<file path="config.mk">
export PLATFORM = ihp-sg13g2
export DESIGN_NAME = mem_arbiter
export DESIGN_NICKNAME = d
export VERILOG_FILES = /design/src/rtl/mem_arbiter.sv
export SDC_FILE = /design/constraint.sdc
export NUM_CORES = 1
export LEC_CHECK = 0
export BUFFER_PORTS_ARGS = -buffer_cell sg13g2_buf_1
export CAP_MARGIN = 25
export CORE_MARGIN = 30
export CORE_UTILIZATION = 50
export DETAILED_ROUTE_END_ITERATION = 7
export PLACE_DENSITY = 0.83
export RECOVER_POWER = 50
export SETUP_SLACK_MARGIN = 0.1
export SLEW_MARGIN = 20
export SYNTH_ARGS = -nofsm -noshare
export SYNTH_HDL_FRONTEND = slang
export SYNTH_SLANG_ARGS = --single-unit
</file>
<file path="constraint.sdc">
create_clock -name clk -period 1.2 [get_ports clk]
set_input_delay 0 -clock clk [delete_from_list [all_inputs] [get_ports clk]]
set_output_delay 0 -clock clk [all_outputs]
set_load 0.01 [all_outputs]
</file>
<file path="src/rtl/mem_arbiter.sv">
`default_nettype none
// ============================================================================
// Module  : mem_arbiter
// Brief   : Shares one single-port synchronous word RAM between an instruction
//           fetch port and a data port. One access is outstanding at a time.
//           Data wins ties, but a streak limit guarantees that fetch progresses.
//           Optional macro ARB_STAT_EN adds grant/conflict statistics outputs.
// Revision: 1.0 - initial release
// ============================================================================
module mem_arbiter #(
  parameter int WIDTH           = 32,
  parameter int ADDR_WIDTH      = 10,
  parameter int READ_LATENCY    = 1,
  parameter int MAX_DATA_STREAK = 4
) (
  input  logic                  clk,
  input  logic                  rst,
  input  logic                  if_req,
  input  logic [WIDTH-1:0]      if_addr,
  output logic [WIDTH-1:0]      if_rdata,
  output logic                  if_valid,
  input  logic                  d_req,
  input  logic                  d_we,
  input  logic [WIDTH-1:0]      d_addr,
  input  logic [WIDTH-1:0]      d_wdata,
  output logic [WIDTH-1:0]      d_rdata,
  output logic                  d_valid,
  output logic                  busy,
  output logic                  mem_en,
  output logic                  mem_we,
  output logic [ADDR_WIDTH-1:0] mem_addr,
  output logic [WIDTH-1:0]      mem_wdata,
  input  logic [WIDTH-1:0]      mem_rdata
`ifdef ARB_STAT_EN
  ,
  output logic [31:0]           stat_if_grants,
  output logic [31:0]           stat_d_grants,
  output logic [31:0]           stat_conflicts
`endif
);

  localparam int CNT_W    = (READ_LATENCY > 1) ? $clog2(READ_LATENCY) : 1;
  localparam int STREAK_W = $clog2(MAX_DATA_STREAK + 1);
  localparam logic [STREAK_W-1:0] STREAK_MAX = STREAK_W'(MAX_DATA_STREAK);
  localparam logic [CNT_W-1:0]    WAIT_LOAD  = CNT_W'(READ_LATENCY - 1);

  typedef enum logic [1:0] {
    S_IDLE  = 2'd0,
    S_ISSUE = 2'd1,
    S_WAIT  = 2'd2,
    S_RESP  = 2'd3
  } state_t;

  state_t                state;
  state_t                next_state;
  logic                  grant_d;
  logic                  grant_if;
  logic                  owner_d;
  logic                  we_q;
  logic [ADDR_WIDTH-1:0] addr_q;
  logic [WIDTH-1:0]      wdata_q;
  logic [CNT_W-1:0]      wait_cnt;
  logic [STREAK_W-1:0]   streak;
  logic [WIDTH-1:0]      if_rdata_q;
  logic [WIDTH-1:0]      d_rdata_q;
  logic                  resp_read;
  logic                  unused_addr_bits;

  // Only the word-address slice of the byte addresses reaches the RAM.
  assign unused_addr_bits = ^{if_addr, d_addr};

  always_comb begin
    next_state = state;
    grant_d    = 1'b0;
    grant_if   = 1'b0;
    case (state)
      S_IDLE: begin
        if (d_req && (!if_req || (streak != STREAK_MAX))) begin
          grant_d = 1'b1;
        end else if (if_req) begin
          grant_if = 1'b1;
        end
        if (grant_d || grant_if) begin
          next_state = S_ISSUE;
        end
      end
      S_ISSUE: begin
        if (we_q || (READ_LATENCY == 1)) begin
          next_state = S_RESP;
        end else begin
          next_state = S_WAIT;
        end
      end
      S_WAIT: begin
        if (wait_cnt <= CNT_W'(1)) begin
          next_state = S_RESP;
        end
      end
      S_RESP:  next_state = S_IDLE;
      default: next_state = S_IDLE;
    endcase
  end

  always_ff @(posedge clk) begin
    if (rst) begin
      state      <= S_IDLE;
      owner_d    <= 1'b0;
      we_q       <= 1'b0;
      addr_q     <= '0;
      wdata_q    <= '0;
      wait_cnt   <= '0;
      streak     <= '0;
      if_rdata_q <= '0;
      d_rdata_q  <= '0;
    end else begin
      state <= next_state;

      if (grant_d || grant_if) begin
        owner_d <= grant_d;
        we_q    <= grant_d & d_we;
        addr_q  <= grant_d ? d_addr[ADDR_WIDTH+1:2] : if_addr[ADDR_WIDTH+1:2];
        wdata_q <= grant_d ? d_wdata : '0;
      end

      // Streak counts data grants that overtook a waiting fetch.
      if (state == S_IDLE) begin
        if (!if_req || grant_if) begin
          streak <= '0;
        end else if (grant_d && (streak != STREAK_MAX)) begin
          streak <= streak + STREAK_W'(1);
        end
      end

      if (state == S_ISSUE) begin
        wait_cnt <= WAIT_LOAD;
      end else if (state == S_WAIT) begin
        wait_cnt <= wait_cnt - CNT_W'(1);
      end

      if (resp_read) begin
        if (owner_d) begin
          d_rdata_q <= mem_rdata;
        end else begin
          if_rdata_q <= mem_rdata;
        end
      end
    end
  end

  assign resp_read = (state == S_RESP) && !we_q;

  assign busy      = (state != S_IDLE);
  assign mem_en    = (state == S_ISSUE);
  assign mem_we    = mem_en & we_q;
  assign mem_addr  = addr_q;
  assign mem_wdata = wdata_q;

  assign if_valid  = (state == S_RESP) && !owner_d;
  assign d_valid   = (state == S_RESP) && owner_d;

  // Read data is forwarded straight from the RAM during the response cycle.
  assign if_rdata  = (resp_read && !owner_d) ? mem_rdata : if_rdata_q;
  assign d_rdata   = (resp_read && owner_d)  ? mem_rdata : d_rdata_q;

`ifdef ARB_STAT_EN
  always_ff @(posedge clk) begin
    if (rst) begin
      stat_if_grants <= '0;
      stat_d_grants  <= '0;
      stat_conflicts <= '0;
    end else begin
      if (grant_if) begin
        stat_if_grants <= stat_if_grants + 32'd1;
      end
      if (grant_d) begin
        stat_d_grants <= stat_d_grants + 32'd1;
      end
      if ((state == S_IDLE) && if_req && d_req) begin
        stat_conflicts <= stat_conflicts + 32'd1;
      end
    end
  end
`endif

endmodule
`default_nettype wire

</file>
==> metrics.md, run 1 <==
| Metric | Value |
|---|---|
| Fmax | 0.726 GHz |
| Sequential element share of the synthesized area | 0.566 |
| Syn Inst Count | 473 |
| Count of cell types in the netlist | 29 |
| Relative max-transition margin | 0.901 |
| Number of H-tree branching levels | 5 |
| Fillcell total | 416 |
| Clock tree from TritonCTS | done |
| Setup repair after global routing missed its margin | true |
| Kind of start point of the critical path | flop |
| Total of buffers placed on input and output ports | 199 |
| Share of cells above drive strength 1 | 0.291 |
| Multiplexer share of the synthesized area | 0.130 |
| Final worst slack | -0.177 ns |
| Via Count | 6151 |
| Via-per-instance ratio | 5.89 |
| Kind of critical path | flop to primary output |
| Flop pwr share | 0.424 |
| Core Footprint | 0.0189 sq mm |
| Total number of yosys warnings | 1 |
| Synth top area share | 0.566 |
| Required time at the worst-slack endpoint | 1.20 ns |
| Main combinational cell family by area after synthesis | simple AND/OR/NAND/NOR gates |
| Post-detailed-routing wire length | 37.9 mm |
| Number of max-cap violations | 0 |
| Combinational Power Share | 0.132 |
| Number of pins with negative max-slew slack in the final report | 0 |
| Leakage component of the power | 0.339 uW |
| Int Pwr | 10300 uW |
| Hold violation total from the final report | 0 |
| Row Count | 36 |
| Cells taking the most area after synthesis | sg13g2_dfrbpq_1 (57%), sg13g2_mux2_2 (13%), sg13g2_a21oi_1 (4.4%) |
| Top-count cell post-synth | sg13g2_dfrbpq_1 |
| DR DRC count | 0 |
| Area growth from synthesis to layout | 76.5% |
| Ratio of final minimum period to clock period | 1.15 |
| Cts bufs inserted | 49 |
| Iteration-0 DRC count of the detailed router | 428 |
| GPL Wtd Cong | 0.594 |
| Post-Synthesis Cell Area | 0.00979 sq mm |
| Outcome | complete, but fails checks |
| Critical path data arrival time | 1.38 ns |
| Root cell of the clock tree | sg13g2_buf_8 |
| Clock-pin slew on the worst setup and hold paths | 0.03 ns |
| Overall die area | 0.0400 sq mm |
| Largest area contributor in the netlist | sg13g2_dfrbpq_1 |
| Final non-filler cell total | 1045 |
| Switching fraction of total power | 0.197 |
| Diode count | 0 |
| Kind of capture point of the worst setup path | primary output |
| Total negative slack for setup checks | -8.26 ns |
| TritonRoute pass-1 iters | 5 |
| Commonest cells in the netlist | sg13g2_dfrbpq_1 (113), sg13g2_mux2_2 (62), sg13g2_a21oi_1 (47), sg13g2_nor2b_1 (38), sg13g2_nand2_1 (36) |
| Post-Route Skew | 0.0134 ns |
| Initial antenna violation count | 0 |
| Flip-flop and latch count after synthesis | 113 |
| Simple-gate share of the synthesized area | 0.191 |
| Vert. Die Dim | 200 microns |
| Tap Count | 0 |
| Sum of net half-perimeters after detailed placement | 19.6 mm |
| Detailed-route wire length per cell | 36.3 microns |
| Worst-Skew Late Latency | 0.37 ns |
| Starting density of the core | 0.517 |
| Compound-cell area share of the yosys netlist | 0.0489 |
| Global route total overflow | 0 |
| Maximum buffer depth of the clock tree | 3 |
| Num ports | 244 |
| Area share of xor/xnor cells in the synthesized design | 0.00148 |
| Violations in the final reports | fanout limit, setup timing |
| Total instance count after detailed placement | 802 |
| Number of max-fanout violations in the final report | 1 |
| Transition time at the pin with the least slew margin | 0.248 ns |
| Vias in the first global route | 5779 |
| Number of nets in the finished design | 1165 |
| Sink count of the clock tree | 113 |
| PD cells | 741 mW/mm^2 |
| Global-route total usage across every layer | 0.109 |
| Pin count of the biggest net entering global routing | 17 |
| Number of nets with antenna violations after detailed routing | 0 |
| Final critical delay including setup and external delays | 1.38 ns |
| Die Wd | 200 microns |
| Critical-path maximum fanout | 8 |
| Average cell area after synthesis | 20.7 sq um |
| Switching Power | 2520 uW |
| Wire length of the first global-routing pass | 47.5 mm |
| Min-Delay Path Class | input pin to flop |
| Worst-case vdd ir drop | 0.0104 V |
| Portion of total power attributed to the clock network | 0.444 |
| Setup violations, final | 84 |
| Main synth FF type | sg13g2_dfrbpq_1 |
[worst max-delay path: stages (launching register included)]
cell and delay, ns:
sg13g2_dfrbpq_2 0.20, sg13g2_and3_1 0.15, sg13g2_nor2b_2 0.14, sg13g2_buf_8 0.12, sg13g2_buf_16 0.09, sg13g2_mux2_1 0.19, sg13g2_buf_2 0.12
[logic make-up after synthesis]
| kind of cell | Yosys count |
|---|---|
| other cells | 1 |
| mux | 64 |
| compound gates | 52 |
| flops | 113 |
| simple gates | 196 |
| buf+inv | 46 |
| xor+xnor | 1 |
[layer usage]
layer   up-vias  GRT usage  routed length, microns
Metal2     3036      0.291                   20000
Metal1     2721          -                       -
Metal3      390      0.153                   15000
Metal5        -          0                      20
Metal4        4    0.00767                    2850
[power by group through the flow]
stage | Clock (uW) | Sequential, uW | Combinational [uW]
floorplan | 0 | 5460 | 624
global placement | 0 | 5450 | 941
detailed placement | 0 | 5460 | 969
CTS | 5550 | 5420 | 1410
global route | 5870 | 5440 | 1790
finish | 5680 | 5430 | 1690
[metrics by stage]
stage | utilization | total power, uW | hold WS (ns) | setup WS [ns] | instance area [sq um]
finish | 0.912 | 12800 | 0.0419 | -0.177 | 17300
detailed placement | 0.639 | 6430 | 0.180 | 0.0583 | 12100
global placement | 0.639 | 6390 | 0.175 | 0.0957 | 12100
floorplan | - | 6080 | 0.0961 | 0.0974 | 10600
global route | 0.912 | 13100 | 0.0292 | -0.219 | 17300
CTS | 0.870 | 12400 | 0.00212 | -0.106 | 16500
[cell usage in the layout (no fill, tap or decap), types with 2 or more instances in the layout]
| cell | instances |
|---|---|
| sg13g2_a21oi_1 | 40 |
| sg13g2_a21oi_2 | 7 |
| sg13g2_a22oi_1 | 2 |
| sg13g2_and2_1 | 3 |
| sg13g2_and2_2 | 2 |
| sg13g2_buf_1 | 233 |
| sg13g2_buf_16 | 22 |
| sg13g2_buf_2 | 40 |
| sg13g2_buf_4 | 3 |
| sg13g2_buf_8 | 111 |
| sg13g2_dfrbpq_1 | 110 |
| sg13g2_dfrbpq_2 | 3 |
| sg13g2_dlygate4sd3_1 | 79 |
| sg13g2_inv_1 | 17 |
| sg13g2_mux2_1 | 2 |
| sg13g2_mux2_2 | 62 |
| sg13g2_nand2_1 | 34 |
| sg13g2_nand2_2 | 3 |
| sg13g2_nand3_1 | 35 |
| sg13g2_nand3b_1 | 12 |
| sg13g2_nor2_1 | 13 |
| sg13g2_nor2b_1 | 29 |
| sg13g2_nor2b_2 | 39 |
| sg13g2_nor3_1 | 8 |
| sg13g2_nor3_2 | 3 |
| sg13g2_nor4_1 | 4 |
| sg13g2_nor4_2 | 6 |
| sg13g2_o21ai_1 | 2 |
| sg13g2_tiehi | 113 |
[sequential cells by signal, summed over array words and instances (netlist names)]
register    cells
if_rdata_q     32
state           2
mem_wdata      32
mem_addr       10
d_rdata_q      32
owner_d         1
streak          3
we_q            1
[layout make-up]
type	instances	area, sq um	share of cell area
Clock buffer	49	1500	0.0871
Sequential cell	113	5540	0.321
Inverter	3	18.1	0.00105
Timing Repair Buffer	439	5500	0.318
Tie cell	113	820	0.0475
Clock inverter	15	81.6	0.00473
Multi-Input combinational cell	313	3810	0.220
[what timing repair did]
action / CTS / global route
hold endpoints to repair: 75 / 0
gates resized for setup: 150 / 73
setup buffers: 52 / 48
hold buffers: 79 / 0
setup endpoints to repair: 131 / 131
pin swaps: 3 / 33
[worst paths after layout]
path | slack [ns] | startpoint | cells after the start | endpoint
max | -0.18 | state[0] | 6 | d_rdata[31]
min | 0.04 | mem_rdata[24] | 4 | if_rdata_q[24]
max reg2reg | -0.09 | state[0] | 8 | d_rdata_q[12]
min reg2reg | 0.29 | mem_wdata[29] | 2 | mem_wdata[29]
Note: power is estimated with default switching activity, not from simulation.
==> inputs of run 2 (changes only) <==
- ABC_AREA: not set -> 1
- CORE_UTILIZATION: 50 -> 49
- PLACE_DENSITY: 0.83 -> 0.82
==> run 2 against run 1 <==
The flow still finishes with violations (fanout limit, setup timing). Final cell count rose by 12%. Non-clock buffer count is 10 lower. Via count rose by 14%. Clock power rose by 2%. Sequential power decreased by 0.7%. Count of clock-buffer cells in the layout is the same. Synthesized area decreased by 2.1%. Hold slack better by 0.17 ns.
==> metrics.md, run 2 <==
| Metric | Value |
|---|---|
| Most common cell after layout, fill and taps aside | sg13g2_buf_1 |
| Total of buffers placed on input and output ports | 199 (unchanged) |
| Setup violations, final | 77 (-8.3%) |
| Post-route cell area | 0.0176 sq mm (+1.7%) |
| Relative max-transition margin | 0.907 (+0.00643) |
| Critical-path maximum fanout | 2 (-6) |
| Number of max-fanout violations in the final report | 1 (unchanged) |
| Via Count | 7013 (+14%) |
| Min-Delay Path Class | input pin to flop |
| Required time at the worst-slack endpoint | 1.44 ns (+0.24 ns) |
| Hold violation total from the final report | 0 (unchanged) |
| Clock tree from TritonCTS | done |
| Row Count | 36 (unchanged) |
| Detailed-route wire length per cell | 35.4 microns (-2.4%) |
| Count of cell types in the netlist | 21 (-28%) |
| Share of cells above drive strength 1 | 0.326 (+0.0353) |
| Largest area contributor in the netlist | sg13g2_dfrbpq_1 |
| Pin count of the biggest net entering global routing | 17 (unchanged) |
| Cell area after placement | 0.0118 sq mm (-2.6%) |
| Post-Synthesis Cell Area | 0.00958 sq mm (-2.1%) |
| Core Footprint | 0.0189 sq mm (unchanged) |
| Critical path data arrival time | 1.67 ns (+0.29 ns) |
| Commonest cells in the netlist | sg13g2_nor2_1 (177), sg13g2_dfrbpq_1 (113), sg13g2_inv_1 (110), sg13g2_a21oi_1 (70), sg13g2_a22oi_1 (33) |
| Setup repair after global routing missed its margin | true |
| Number of nets in the finished design | 1291 (+11%) |
| Diode count | 0 (unchanged) |
| Transition time at the pin with the least slew margin | 0.232 ns (-0.0161 ns) |
| Kind of start point of the critical path | flop |
| Cts bufs inserted | 49 (unchanged) |
| Area growth from synthesis to layout | 83.4% |
| Number of nets with antenna violations after detailed routing | 0 (unchanged) |
| DR DRC count | 0 (unchanged) |
| Total number of yosys warnings | 1 (unchanged) |
| Sequential element share of the synthesized area | 0.578 (+0.0123) |
| Sink count of the clock tree | 113 (unchanged) |
| PD cells | 719 mW/mm^2 (-3.1%) |
| Metal2 wire length | 22.3 mm (+11%) |
| Flip-flop and latch count after synthesis | 113 (unchanged) |
| Number of max-cap violations | 0 (unchanged) |
| Number of pins with negative max-slew slack in the final report | 0 (unchanged) |
| Final worst slack | -0.232 ns (-0.0550 ns) |
| Post-Route Skew | 0.00950 ns (-0.00390 ns) |
| Post-detailed-routing wire length | 41.4 mm (+9.4%) |
| Global-route total usage across every layer | 0.110 (+0.00154) |
| Via-per-instance ratio | 5.99 (+1.7%) |
| Vert. Die Dim | 200 microns (about the same) |
| Fmax | 0.698 GHz (-3.8%) |
| Launch point of the worst hold path | d_addr[10] |
| Tap Count | 0 (unchanged) |
| Synth top area share | 0.578 (+0.0123) |
| Kind of critical path | flop to flop |
| Worst-case vdd ir drop | 0.0101 V (-3.2%) |
| Launch point of the critical path | state[0] |
| Multi-input logic area | 0.00350 sq mm (-8.0%) |
| Main synth FF type | sg13g2_dfrbpq_1 |
| Starting density of the core | 0.506 (-0.0109) |
| Number of H-tree branching levels | 5 (unchanged) |
| Total power draw | 12600 uW (-1.4%) |
| Num ports | 244 (unchanged) |
| Initial antenna violation count | 0 (unchanged) |
| TritonRoute pass-1 iters | 5 (unchanged) |
| Slowest stage cell, crit path | sg13g2_dfrbpq_2 |
| Fillcell total | 398 (-4.3%) |
| Iteration-0 DRC count of the detailed router | 869 (+100%) |
| Hold Worst Slack | 0.213 ns (+0.171 ns) |
| Vias in the first global route | 6031 (+4.4%) |
| Root cell of the clock tree | sg13g2_buf_8 |
| Leakage component of the power | 0.319 uW (-5.9%) |
| Die Wd | 200 microns (about the same) |
| Violations in the final reports | fanout limit, setup timing |
| GPL Wtd Cong | 0.574 (-3.2%) |
| Clock-pin slew on the worst setup and hold paths | 0.03 ns (about the same) |
| Top-count cell post-synth | sg13g2_nor2_1 |
| Cells taking the most area after synthesis | sg13g2_dfrbpq_1 (58%), sg13g2_nor2_1 (13%), sg13g2_a21oi_1 (6.6%) |
| Commonest non-fill, non-tap cells in the layout | sg13g2_buf_1 (206), sg13g2_tiehi (113), sg13g2_dfrbpq_1 (109) |
| Global route total overflow | 0 (unchanged) |
| Final critical delay including setup and external delays | 1.43 ns (+0.0550 ns) |
| Cell seen most often among critical-path stages | sg13g2_buf_1 |
| Sum of net half-perimeters after detailed placement | 18.8 mm (-4.0%) |
| Kind of capture point of the worst setup path | flop |
| Sequential cell area | 0.00554 sq mm (about the same) |
| Average cell area after synthesis | 15.9 sq um (-23%) |
| Worst reg2reg path startpoint | state[0] |
| Dpl ws | 0.0477 ns (-0.0106 ns) |
| Chain of cells forming the critical path | nand2_2 -> buf_1 -> buf_1 -> buf_1 -> buf_1 -> buf_2 -> buf_2 -> buf_2 -> buf_2 -> buf_2 -> buf_1 -> buf_1 -> buf_1 -> buf_1 -> buf_2 -> nand2_2 -> a21oi_2 |
| Maximum single-stage delay on the critical path | 0.19 ns (about the same) |
| Syn Inst Count | 604 (+28%) |
| Overall die area | 0.0399 sq mm (about the same) |
| Maximum buffer depth of the clock tree | 3 (unchanged) |
| Wire length of the first global-routing pass | 48.1 mm (+1.2%) |
| Worst-Skew Late Latency | 0.37 ns (about the same) |
| Metal3 wirelength from detailed routing | 14.2 mm (-5.4%) |
| Total Metal4 wirelength after detailed routing | 4.99 mm (+75%) |
| Outcome | complete, but fails checks |
| Ratio of final minimum period to clock period | 1.19 (+0.0459) |
-- run 2: layer usage --
layer	GRT usage	vias to the layer above	share of wire
Metal3	0.139	613	0.34
Metal5	0	-	0
Metal4	0.0138	0	0.12
Metal2	0.310	3435	0.54
Metal1	-	2965	-
-- run 2: report_power, final --
| group | internal [uW] | switching (uW) |
|---|---|---|
| registers | 5310 | 72.8 |
| logic | 718 | 746 |
| clock network | 3990 | 1790 |
-- run 2: critical path, delay by kind of cell, from the launching register on --
family / cells / cell delay [ns]
compound gates: 1 / 0.06
buf+inv: 14 / 0.96
flops: 1 / 0.19
simple gates: 2 / 0.11
-- run 2: area by class of cell --
cell class	count	area share
inverter	112	0.0383
multi-input combinational	340	0.199
sequential	113	0.315
timing repair buffer	429	0.310
clock buffer	49	0.0856
clock inverter	15	0.00465
tie	113	0.0467
-- run 2: kinds of logic after synthesis --
family | after synthesis | synth area share
buffers and inverters | 150 | 0.125
xor gates and xnor gates | 1 | 0.00152
AOI/OAI and AO/OA | 113 | 0.113
and+or+nand+nor | 226 | 0.181
other | 1 | 0.000758
DFF | 113 | 0.578
-- run 2: metrics by stage --
step | util | setup TNS, ns | std cells
final | 0.928 | -11.08 | 1171
after global routing | 0.928 | -18.00 | 1171
after CTS | 0.865 | -3.39 | 1134
after detailed placement | 0.623 | 0 | 943
after global placement | 0.623 | 0 | 943
after floorplan | - | 0 | 716
-- run 2: final timing paths --
check | end | slack (ns) | cells past startpoint
hold reg to reg | d_rdata_q[0] | 0.30 | 2
hold / removal | mem_addr[8] | 0.21 | 4
setup reg to reg | state[0] | -0.23 | 17
setup / recovery | state[0] | -0.23 | 17
-- run 2: what timing repair did --
item,CTS,global route
endpoints found under the hold margin,111,2
setup buffers,40,36
gates resized for setup,268,141
endpoints found under the setup margin,92,124
hold buffers,87,1
pin swaps,19,41
==> inputs of run 3 (changes only) <==
- CTS_BUF_LIST: not set -> sg13g2_buf_16
==> run 3 against run 2 <==
The flow now stops in global routing. Synthesized cell count unchanged. Synthesized area unchanged.
==> metrics.md, run 3 <==
| Metric | Value |
|---|---|
| Sum of net half-perimeters after detailed placement | 18.8 mm (unchanged) |
| Syn Inst Count | 604 (unchanged) |
| Sequential element share of the synthesized area | 0.578 (unchanged) |
| GPL Wtd Cong | 0.574 (unchanged) |
| Area share of xor/xnor cells in the synthesized design | 0.00152 (unchanged) |
| Outcome | did not finish |
| Cells taking the most area after synthesis | sg13g2_dfrbpq_1 (58%), sg13g2_nor2_1 (13%), sg13g2_a21oi_1 (6.6%) |
| GRT worst endpoint | state[0]$_SDFFE_PP0P_/D |
| Main combinational cell family by area after synthesis | simple AND/OR/NAND/NOR gates |
| Average cell area after synthesis | 15.9 sq um (unchanged) |
| Row Count | 36 (unchanged) |
| Root cell of the clock tree | sg13g2_buf_16 |
| Main synth FF type | sg13g2_dfrbpq_1 |
| Terminating stage of the flow | global routing |
| Vert. Die Dim | 200 microns (unchanged) |
| Cts bufs inserted | 49 (unchanged) |
| Num ports | 244 (unchanged) |
| Die Wd | 200 microns (unchanged) |
| Commonest cells in the netlist | sg13g2_nor2_1 (177), sg13g2_dfrbpq_1 (113), sg13g2_inv_1 (110), sg13g2_a21oi_1 (70), sg13g2_a22oi_1 (33) |
| Simple-gate share of the synthesized area | 0.181 (unchanged) |
| Largest area contributor in the netlist | sg13g2_dfrbpq_1 |
| Count of cell types in the netlist | 21 (unchanged) |
| First error | [ERROR DPL-0033] detailed placement checks failed during check placement. |
| Multiplexer share of the synthesized area | 0 (unchanged) |
| Starting density of the core | 0.506 (unchanged) |
| Flip-flop and latch count after synthesis | 113 (unchanged) |
| Maximum buffer depth of the clock tree | 3 (unchanged) |
| Number of H-tree branching levels | 5 (unchanged) |
| Initial antenna violation count | 0 |
| Total of buffers placed on input and output ports | 199 (unchanged) |
| Pin count of the biggest net entering global routing | 17 |
| Synth top area share | 0.578 (unchanged) |
| Total number of yosys warnings | 1 (unchanged) |
| Post-Synthesis Cell Area | 0.00958 sq mm (unchanged) |
| Compound-cell area share of the yosys netlist | 0.113 (unchanged) |
| Sink count of the clock tree | 113 (unchanged) |
| Type of the worst endpoint after the last repair | register input |
| Top-count cell post-synth | sg13g2_nor2_1 |
==> run 3: cell counts after synthesis <==
Identical to the previous run, type by type.
==> run 3: logic make-up after synthesis <==
family / count (synthesis)
flops: 113
simple gates: 226
buf+inv: 150
other cells: 1
compound gates: 113
xor+xnor: 1
==> run 3: through the flow <==
stage	TNS [ns]	cells	cell area, sq um	worst slack, ns	hold WS (ns)
3_5_place_dp	0	943	11800	0.0477	0.186
2_1_floorplan	0	716	10400	0.277	0.123
4_1_cts	-0.814	1111	16300	-0.0462	0.00412
3_3_place_gp	0	943	11800	0.0983	0.186
==> run 3: repair_timing <==
item,4_1_cts
hold buffers,85
pin swaps,4
setup buffers,19
resized for setup,162
endpoints found under the hold margin,102
setup endpoints to repair,94
==> inputs of run 4 (changes only) <==
- CORE_UTILIZATION: 49 -> 40
- CTS_BUF_LIST: sg13g2_buf_16 -> not set
- PLACE_DENSITY: 0.82 -> not set
- PLACE_DENSITY_LB_ADDON: not set -> 0.15
- SETUP_SLACK_MARGIN: 0.1 -> not set
==> run 4 against run 3 <==
The flow now finishes, with violations (fanout limit, setup timing).
==> metrics.md, run 4 (synthesis gave the netlist of run 2 again) <==
| Metric | Value |
|---|---|
| Outcome | complete, but fails checks |
| Violations in the final reports | fanout limit, setup timing |
| Post-detailed-routing wire length | 27.3 mm |
| Via Count | 5323 |
| Setup repair after global routing missed its margin | true |
| Overall die area | 0.0461 sq mm |
| GPL Wtd Cong | 0.566 (-1.5%) |
| Iteration-0 DRC count of the detailed router | 236 |
| Cell area after placement | 0.0117 sq mm (-0.46%) |
| Most common cell after layout, fill and taps aside | sg13g2_buf_1 |
| Final worst slack | -0.0805 ns |
| Post-route cell area | 0.0167 sq mm |
| TritonRoute pass-1 iters | 4 |
| Initial antenna violation count | 0 |
| Kind of critical path | flop to primary output |
| Root cell of the clock tree | sg13g2_buf_8 |
| Number of max-cap violations | 0 |
| Min-Delay Path Class | input pin to flop |
| Cts bufs inserted | 49 (unchanged) |
| Vert. Die Dim | 215 microns (+7.5%) |
| Dpl ws | -0.00324 ns (-0.0510 ns) |
| Commonest non-fill, non-tap cells in the layout | sg13g2_buf_1 (207), sg13g2_nor2_1 (114), sg13g2_tiehi (113) |
| Leakage component of the power | 0.578 uW |
| Critical path data arrival time | 1.28 ns |
| Number of nets in the finished design | 1255 |
| Number of max-fanout violations in the final report | 1 |
| Number of pins with negative max-slew slack in the final report | 0 |
| Worst-case vdd ir drop | 0.0140 V |
| Number of H-tree branching levels | 5 (unchanged) |
| Total of buffers placed on input and output ports | 199 (unchanged) |
| Share of cells above drive strength 1 | 0.276 |
| Final critical delay including setup and external delays | 1.28 ns |
| Sink count of the clock tree | 113 (unchanged) |
| Die Wd | 215 microns (+7.5%) |
| Detailed-route wire length per cell | 24.1 microns |
| Clock-pin slew on the worst setup and hold paths | 0.02 ns |
| Global-route total usage across every layer | 0.0768 |
| Transition time at the pin with the least slew margin | 0.194 ns |
| Wire length of the first global-routing pass | 39.0 mm |
| Vias in the first global route | 5468 |
| Relative max-transition margin | 0.923 |
| Number of nets with antenna violations after detailed routing | 0 |
| Kind of capture point of the worst setup path | primary output |
| Fmax | 0.781 GHz |
| Kind of start point of the critical path | flop |
| Area growth from synthesis to layout | 74.1% |
| Total negative slack for setup checks | -2.54 ns |
| Maximum buffer depth of the clock tree | 3 (unchanged) |
| Setup violations, final | 60 |
| Pin count of the biggest net entering global routing | 17 |
| Sum of net half-perimeters after detailed placement | 19.1 mm (+1.7%) |
| DR DRC count | 0 |
| Hold violation total from the final report | 0 |
| PD cells | 719 mW/mm^2 |
| Critical-path maximum fanout | 8 |
| Via-per-instance ratio | 4.69 |
| Ratio of final minimum period to clock period | 1.07 |
| Clock tree from TritonCTS | done |
| Required time at the worst-slack endpoint | 1.20 ns |
| Post-Route Skew | 0.00403 ns |
| Row Count | 40 (+11%) |
| Diode count | 0 |
| Global route total overflow | 0 |
| Core Footprint | 0.0233 sq mm |
| Total power draw | 12000 uW |
| Num ports | 244 (unchanged) |
| Worst-Skew Late Latency | 0.37 ns |
| Starting density of the core | 0.411 (-0.0945) |
| Tap Count | 0 |
==> run 4: metal layers <==
metal / GRT usage / routed length, microns / up-vias
Metal5: 0 / 3 / -
Metal4: 0.000764 / 463 / 2
Metal2: 0.202 / 16100 / 2333
Metal3: 0.114 / 10800 / 91
Metal1: - / - / 2897
==> run 4: path summary, 6_finish.rpt <==
kind / slack (ns) / to / from / cells after the start
setup / recovery: -0.08 / if_rdata[25] / state[1] / 10
hold / removal: 0.19 / mem_addr[6] / d_addr[8] / 4
setup reg to reg: 0.10 / mem_wdata[3] / state[1] / 8
hold reg to reg: 0.30 / if_rdata_q[27] / if_rdata_q[27] / 2
==> run 4: what timing repair did <==
item                       in CTS  in global routing
hold endpoints to repair      110                  2
hold buffers                   87                  1
resized for setup             243                 62
pin swaps                      10                 19
setup endpoints to repair      65                109
setup buffers                  31                 22
==> run 4: per-stage QoR <==
stage | utilization | cells | hold slack, ns
2_1_floorplan | - | 716 | 0.123
3_3_place_gp | 0.504 | 937 | 0.187
3_5_place_dp | 0.504 | 938 | 0.188
4_1_cts | 0.692 | 1120 | -0.120
5_1_grt | 0.716 | 1135 | 0.177
6_report | 0.716 | 1135 | 0.194
==> run 4: worst max-delay path: stages, from the launching register on <==
cell             delay, ns
sg13g2_dfrbpq_2       0.18
sg13g2_nand2_2        0.08
sg13g2_nor2_2         0.07
sg13g2_nand2_2        0.10
sg13g2_buf_8          0.12
sg13g2_buf_16         0.08
sg13g2_buf_16         0.07
sg13g2_nor2_2         0.05
sg13g2_a21oi_2        0.04
sg13g2_inv_1          0.04
sg13g2_buf_2          0.08
==> run 4: final cells by class <==
cell class	count	area [sq um]
fillers	1031	6620
flip-flops and latches	113	5540
repair buffers	393	4660
multi-input cells	340	3410
clock buffers	49	1500
tie cells	113	820
inverters	112	659
clock inverters	15	81.6
==> run 4: where the power goes <==
group          total (uW)  switching [uW]  internal, uW
sequential           5370            51.9          5320
combinational        1120             567           555
clock                5510            1530          3980
total               12000            2150          9850
